<file path="src/rtl/reg_file_stim_gen_if.sv">
// Bus between the register-file stimulus generator and its consumers
// (DUT register file and scoreboard).
interface reg_file_stim_gen_if #(
  parameter int D_BIT = 8,
  parameter int W     = 3
);
  logic             start;
  logic             wr_en;
  logic [W-1:0]     w_addr;
  logic [W-1:0]     r_addr;
  logic [D_BIT-1:0] w_data;
  logic [D_BIT-1:0] gold;
  logic             chk_en;
  logic             busy;
  logic             done;

  modport master (
    input  start,
    output wr_en, w_addr, r_addr, w_data, gold, chk_en, busy, done
  );

  modport slave (
    output start,
    input  wr_en, w_addr, r_addr, w_data, gold, chk_en, busy, done
  );
endinterface

</file>
<file path="src/rtl/reg_file_stim_gen.sv">
// LFSR-driven stimulus source for a register file, with a shadow golden copy.
// Optional macro REG_FILE_STIM_FAULT_EN flips gold bit 0 on the middle RUN cycle.
module reg_file_stim_gen #(
  parameter int          D_BIT = 8,
  parameter int          W     = 3,
  parameter logic [15:0] SEED  = 16'hACE1,
  parameter int          N_OPS = 64
) (
  input  logic                clk,
  input  logic                rst,
  reg_file_stim_gen_if.master bus
);

  typedef enum logic [1:0] {IDLE, INIT, RUN, DONE} state_e;

  localparam logic [15:0] SEED_EFF = (SEED == 16'h0000) ? 16'h0001 : SEED;
  localparam logic [15:0] LAST_OP  = 16'(N_OPS - 1);

  state_e           state_q, state_d;
  logic [W-1:0]     idx_q, idx_d;
  logic [15:0]      opCnt_q, opCnt_d;
  logic [15:0]      lfsr_q, lfsr_d;
  logic             wrEn_q, wrEn_d;
  logic [W-1:0]     wAddr_q, wAddr_d;
  logic [W-1:0]     rAddr_q, rAddr_d;
  logic [D_BIT-1:0] wData_q, wData_d;
  logic             chkEn_q, chkEn_d;
  logic [D_BIT-1:0] shadow_q [2**W];
  logic [D_BIT-1:0] goldRaw;
  logic [D_BIT-1:0] goldOut;

  function automatic logic [15:0] lfsrStep(input logic [15:0] v);
    return {v[14:0], v[15] ^ v[13] ^ v[12] ^ v[10]};
  endfunction

  always_ff @(posedge clk or negedge rst) begin
    if (!rst) begin
      state_q <= IDLE;
      idx_q   <= '0;
      opCnt_q <= '0;
      lfsr_q  <= SEED_EFF;
      wrEn_q  <= 1'b0;
      wAddr_q <= '0;
      rAddr_q <= '0;
      wData_q <= '0;
      chkEn_q <= 1'b0;
    end else begin
      state_q <= state_d;
      idx_q   <= idx_d;
      opCnt_q <= opCnt_d;
      lfsr_q  <= lfsr_d;
      wrEn_q  <= wrEn_d;
      wAddr_q <= wAddr_d;
      rAddr_q <= rAddr_d;
      wData_q <= wData_d;
      chkEn_q <= chkEn_d;
    end
  end

  always_comb begin
    state_d = state_q;
    idx_d   = idx_q;
    opCnt_d = opCnt_q;
    lfsr_d  = lfsr_q;
    unique case (state_q)
      IDLE, DONE: begin
        if (bus.start) begin
          state_d = INIT;
          idx_d   = '0;
        end
      end
      INIT: begin
        if (idx_q == {W{1'b1}}) begin
          state_d = RUN;
          opCnt_d = '0;
          lfsr_d  = lfsrStep(lfsr_q);
        end else begin
          idx_d = idx_q + 1'b1;
        end
      end
      RUN: begin
        if (opCnt_q == LAST_OP) begin
          state_d = DONE;
        end else begin
          opCnt_d = opCnt_q + 16'd1;
          lfsr_d  = lfsrStep(lfsr_q);
        end
      end
      default: state_d = IDLE;
    endcase
  end

  // Output registers load from the upcoming state so each value is visible in the cycle it belongs to.
  always_comb begin
    wrEn_d  = 1'b0;
    wAddr_d = wAddr_q;
    rAddr_d = rAddr_q;
    wData_d = wData_q;
    chkEn_d = 1'b0;
    unique case (state_d)
      IDLE: ;
      INIT: begin
        wrEn_d  = 1'b1;
        wAddr_d = idx_d;
        rAddr_d = '0;
        wData_d = D_BIT'({8'h00, 8'h5A ^ 8'(idx_d)});
      end
      RUN: begin
        wrEn_d  = lfsr_d[0];
        wAddr_d = lfsr_d[W:1];
        rAddr_d = lfsr_d[2*W:W+1];
        wData_d = lfsr_d[15:16-D_BIT];
        chkEn_d = 1'b1;
      end
      DONE: chkEn_d = 1'b1;
      default: ;
    endcase
  end

  always_ff @(posedge clk or negedge rst) begin
    if (!rst) begin
      for (int i = 0; i < 2**W; i++) shadow_q[i] <= '0;
    end else if (wrEn_q) begin
      shadow_q[wAddr_q] <= wData_q;
    end
  end

  assign goldRaw = shadow_q[rAddr_q];

`ifdef REG_FILE_STIM_FAULT_EN
  localparam logic [15:0]      HALF_OP   = 16'(N_OPS / 2);
  localparam logic [D_BIT-1:0] FLIP_MASK = D_BIT'(1);
  assign goldOut = ((state_q == RUN) && (opCnt_q == HALF_OP)) ? (goldRaw ^ FLIP_MASK) : goldRaw;
`else
  assign goldOut = goldRaw;
`endif

  assign bus.wr_en  = wrEn_q;
  assign bus.w_addr = wAddr_q;
  assign bus.r_addr = rAddr_q;
  assign bus.w_data = wData_q;
  assign bus.gold   = goldOut;
  assign bus.chk_en = chkEn_q;
  assign bus.busy   = (state_q == INIT) || (state_q == RUN);
  assign bus.done   = (state_q == DONE);

endmodule

</file>
<file path="src/flat_wrapper.sv">
// flat-port wrapper written by rule: the top's interface ports become plain ports
module reg_file_stim_gen_flat 
#(
  parameter int          D_BIT = 8,
  parameter int          W     = 3,
  parameter logic [15:0] SEED  = 16'hACE1,
  parameter int          N_OPS = 64
)
  (clk, rst, bus_start, bus_wr_en, bus_w_addr, bus_r_addr, bus_w_data, bus_gold, bus_chk_en, bus_busy, bus_done);
  reg_file_stim_gen_if #(.D_BIT(D_BIT), .W(W)) bus_i ();
  input  logic clk;
  input  logic rst;
  input wire logic [$bits(bus_i.start)-1:0] bus_start;
  output wire logic [$bits(bus_i.wr_en)-1:0] bus_wr_en;
  output wire logic [$bits(bus_i.w_addr)-1:0] bus_w_addr;
  output wire logic [$bits(bus_i.r_addr)-1:0] bus_r_addr;
  output wire logic [$bits(bus_i.w_data)-1:0] bus_w_data;
  output wire logic [$bits(bus_i.gold)-1:0] bus_gold;
  output wire logic [$bits(bus_i.chk_en)-1:0] bus_chk_en;
  output wire logic [$bits(bus_i.busy)-1:0] bus_busy;
  output wire logic [$bits(bus_i.done)-1:0] bus_done;
  assign bus_i.start = bus_start;
  assign bus_wr_en = bus_i.wr_en;
  assign bus_w_addr = bus_i.w_addr;
  assign bus_r_addr = bus_i.r_addr;
  assign bus_w_data = bus_i.w_data;
  assign bus_gold = bus_i.gold;
  assign bus_chk_en = bus_i.chk_en;
  assign bus_busy = bus_i.busy;
  assign bus_done = bus_i.done;
  reg_file_stim_gen #(.D_BIT(D_BIT), .W(W), .SEED(SEED), .N_OPS(N_OPS)) u_core (.clk(clk), .rst(rst), .bus(bus_i));
endmodule
</file>
<file path="config.mk">
export PLATFORM = ihp-sg13g2
export DESIGN_NAME = reg_file_stim_gen_flat
export DESIGN_NICKNAME = d
export VERILOG_FILES = /design/src/rtl/reg_file_stim_gen_if.sv /design/src/rtl/reg_file_stim_gen.sv /design/src/flat_wrapper.sv
export SDC_FILE = /design/constraint.sdc
export NUM_CORES = 1
export LEC_CHECK = 0
export ABC_AREA = 1
export BUFFER_PORTS_ARGS = -buffer_cell sg13g2_buf_4
export CAP_MARGIN = 20
export CORE_ASPECT_RATIO = 0.6
export CORE_MARGIN = 25
export CORE_UTILIZATION = 55
export DETAILED_ROUTE_END_ITERATION = 8
export PLACE_DENSITY_LB_ADDON = 0.15
export SYNTH_ARGS = -nofsm -noshare
export SYNTH_HDL_FRONTEND = slang
export SYNTH_SLANG_ARGS = --single-unit
</file>
<file path="constraint.sdc">
create_clock -name clk -period 2.2 [get_ports clk]
set_input_delay 0.22 -clock clk [delete_from_list [all_inputs] [get_ports clk]]
set_output_delay 0.22 -clock clk [all_outputs]
set_load 0.1 [all_outputs]
</file>
==> results.sh <==
export IMPL_place_congestion=0.495
export IMPL_post_route_period_util_pct=84.6
export IMPL_seqPwrFrac_pct=42.2
export IMPL_n_tap_cell=0
export IMPL_cp_startpoint="u_core.bus.r_addr[0]$_DFFE_PN0P_"
export IMPL_worstPathMaxFanout=6
export IMPL_grt_total_usage_pct=8.00
export IMPL_viasPerCell=6.27
export IMPL_status="complete, but fails checks"
export IMPL_p_clk_share_pct=29.5
export IMPL_initial_core_util_pct=57.9
export IMPL_grt_start_max_net_pins=17
export IMPL_num_antenna_cells=0
export IMPL_post_route_min_period_ns=1.86
export IMPL_final_cell_mix="o21ai_1 (133), dfrbpq_1 (116), nand2_1 (92), inv_1 (75), buf_1 (63)"
export IMPL_hold_buffers=0
export IMPL_dieHeight_um=153
export IMPL_cp_data_arrival_time_ns=1.64
export IMPL_synth_area_mm2=0.00972
export IMPL_synth_cells=592
export IMPL_cts_tree="built"
export IMPL_reg2reg_depth=11
export IMPL_drt_pass1_iterations=4
export IMPL_start_kind="flip-flop"
export IMPL_clkTransAtPathRegs_ns=0.02
export IMPL_cell_internal_pwr_mw=7.03
export IMPL_finalInstanceArea_mm2=0.0119
export IMPL_relSlewSlack_pct=78.3
export IMPL_drc=0
export IMPL_slew_violations=0
export IMPL_ios=29
export IMPL_drv_cap=0
export IMPL_finalSetupViolations=0
export IMPL_endpoint="bus_gold[3]"
export IMPL_metal4_length_um=544
export IMPL_yosys_warnings=1
export IMPL_cts_buffers=49
export IMPL_ys_seq_area_share_pct=58.5
export IMPL_regToRegSetupSlack_ns=0.38
export IMPL_htreeDepth=5
export IMPL_r2r_end="u_core.lfsr_q[12]$_DFF_PN0_"
export IMPL_metal2_length_um=8940
export IMPL_antenna_found_initial=0
export IMPL_r2r_start="u_core.bus.chk_en$_DFF_PN0_"
export IMPL_violations="fanout limit"
export IMPL_synth_seq_cells=116
export IMPL_synth_cell_type_count=28
export IMPL_fillers=760
export IMPL_p_sw_share_pct=31.6
export IMPL_seqCellArea_mm2=0.00568
export IMPL_cts_resized=0
export IMPL_final_hold_viol_count=0
export IMPL_comb_power_share_pct=28.3
export IMPL_final_common_cell="o21ai_1"
export IMPL_cp_required_ns=1.98
export IMPL_cp_end_kind="primary output"
export IMPL_routed_via_count=4467
export IMPL_nets=706
export IMPL_cts_sinks=116
export IMPL_dpl_hpwl_um=13900
export IMPL_setup_tns_ns=0
export IMPL_drt_iter0_drc=222
export IMPL_ys_top_cells_by_area="dfrbpq_1 (58%), o21ai_1 (12%), nand2_1 (6.9%)"
export IMPL_area_delta_synth_final_pct=22.3
export IMPL_clk_path_buf_depth=3
export IMPL_drv_fanout=1
export IMPL_p_sw_mw=3.24
export IMPL_root_buffer="buf_8"
export IMPL_worst_slew_pin_slew_ns=0.543
export IMPL_grt_setup_unrepaired="false"
export IMPL_fp_dieW_um=222
export IMPL_avgSynthCellArea_um2=16.4
export IMPL_grt_pass1_vias=4826
export IMPL_p_leak_nw=400
export IMPL_hold_class="in2async"
export IMPL_drtAntennaViolNets=0
export IMPL_synth_top_cell_area_share_pct=58.5
export IMPL_rows=26
export IMPL_place_area_mm2=0.0103
export IMPL_critical_path_class="reg2out"
export IMPL_grt_pass1_wl_um=31400
export IMPL_die_area_mm2=0.0339
export IMPL_peakVddDrop_mv=8.15
export IMPL_cts_setup_buffers=0
export IMPL_yosys_area_top_type="dfrbpq_1"
export IMPL_drt_wl_total_um=19300
export IMPL_finClkSkew_ns=0.0102
export IMPL_power_density_mw_per_mm2=864
export IMPL_coreArea_mm2=0.0168
export IMPL_worstSkewPairLatency_ns=0.37
export IMPL_route_metal3_wl_um=9780
export IMPL_avgRoutedWirePerCell_um=27.0
export IMPL_port_buffers=28
export IMPL_grt_overflow_total=0
export IMPL_synth_nets=595
export IMPL_max_freq_ghz=0.537
export IMPL_drive_gt1_share_pct=13.5
export IMPL_multi_input_area_mm2=0.00340
[how the worst min path moves through the flow]
stage,slack [ns],cells after the start,endpoint
6_report,0.06,1,u_core.shadow_q[6]$_DFFE_PN0P_
5_1_grt,0.04,1,u_core.shadow_q[62]$_DFFE_PN0P_
4_1_cts,0.05,1,u_core.shadow_q[62]$_DFFE_PN0P_
3_5_place_dp,0.28,2,u_core.shadow_q[42]$_DFFE_PN0P_
3_3_place_gp,0.28,2,u_core.lfsr_q[5]$_DFF_PN1_
2_1_floorplan,0.27,2,u_core.lfsr_q[7]$_DFFE_PN1P_
[metal layers]
layer,global-route usage (%),part of all wire [%]
Metal5,0,0
Metal4,0.116,2.8
Metal3,14.7,51
Metal2,17.4,46
[worst max-delay path: stages, from the launching register on]
cell	delay (ns)
dfrbpq_1	0.23
inv_1	0.17
buf_1	0.16
buf_1	0.17
o21ai_1	0.08
o21ai_1	0.14
mux2_1	0.16
buf_4	0.18
[kinds of logic (layout without fill, tap and decap cells)]
kind of cell | after synthesis | count (layout) | share of synthesized area [%]
AO/OA/AOI/OAI | 185 | 185 | 17.8
XOR/XNOR | 3 | 3 | 0.448
buffers and inverters | 98 | 219 | 6.59
flip-flops | 116 | 116 | 58.5
multiplexers | 8 | 8 | 1.49
AND/OR/NAND/NOR | 182 | 182 | 15.2
[synthesized netlist by cell type (all sizes together)]
master	count
and3	1
a21o	13
nand3	16
nand2b	7
buf	31
nand4	3
a21oi	34
nor2	46
nor4	2
o21ai	133
inv	67
nor2b	2
mux2	8
nand2	98
nor3	7
xnor2	2
a22oi	5
dfrbpq	116
xor2	1
[power groups by stage]
stage | Clock, mW | Sequential [mW] | Combinational (mW)
finish | 3.03 | 4.34 | 2.90
global route | 3.17 | 4.40 | 3.19
CTS | 3.03 | 4.33 | 2.92
detailed placement | 0 | 4.34 | 2.87
global placement | 0 | 4.33 | 2.81
floorplan | 0 | 4.62 | 1.74
[per-stage QoR]
stage | power (mW) | hold WS (ns) | utilization [%] | worst slack, ns | std cells
floorplan | 6.36 | 0.266 | - | 0.483 | 592
global placement | 7.14 | 0.278 | 61.5 | 0.603 | 652
detailed placement | 7.22 | 0.281 | 61.5 | 0.438 | 652
CTS | 10.3 | 0.0549 | 70.8 | 0.333 | 713
global route | 10.8 | 0.0413 | 70.8 | 0.140 | 713
finish | 10.3 | 0.0637 | 70.8 | 0.339 | 713
[final cells by class]
class | instances | area share, %
clock buffers | 49 | 12.7
clock inverters | 12 | 0.549
inverters | 67 | 3.16
multi-input cells | 378 | 28.6
flip-flops and latches | 116 | 47.8
repair buffers | 91 | 7.26
[state kept, by name, summed over array words and instances (netlist names)]
name and cells:
u_core.bus.chk_en 1, u_core.bus.r_addr 3, u_core.bus.w_addr 3, u_core.bus.w_data 8
u_core.bus.wr_en 1, u_core.idx_q 3, u_core.lfsr_q 16, u_core.opCnt_q 16
u_core.shadow_q 64, u_core.state_q 1
No activity file was read; power rests on OpenSTA's default activity.
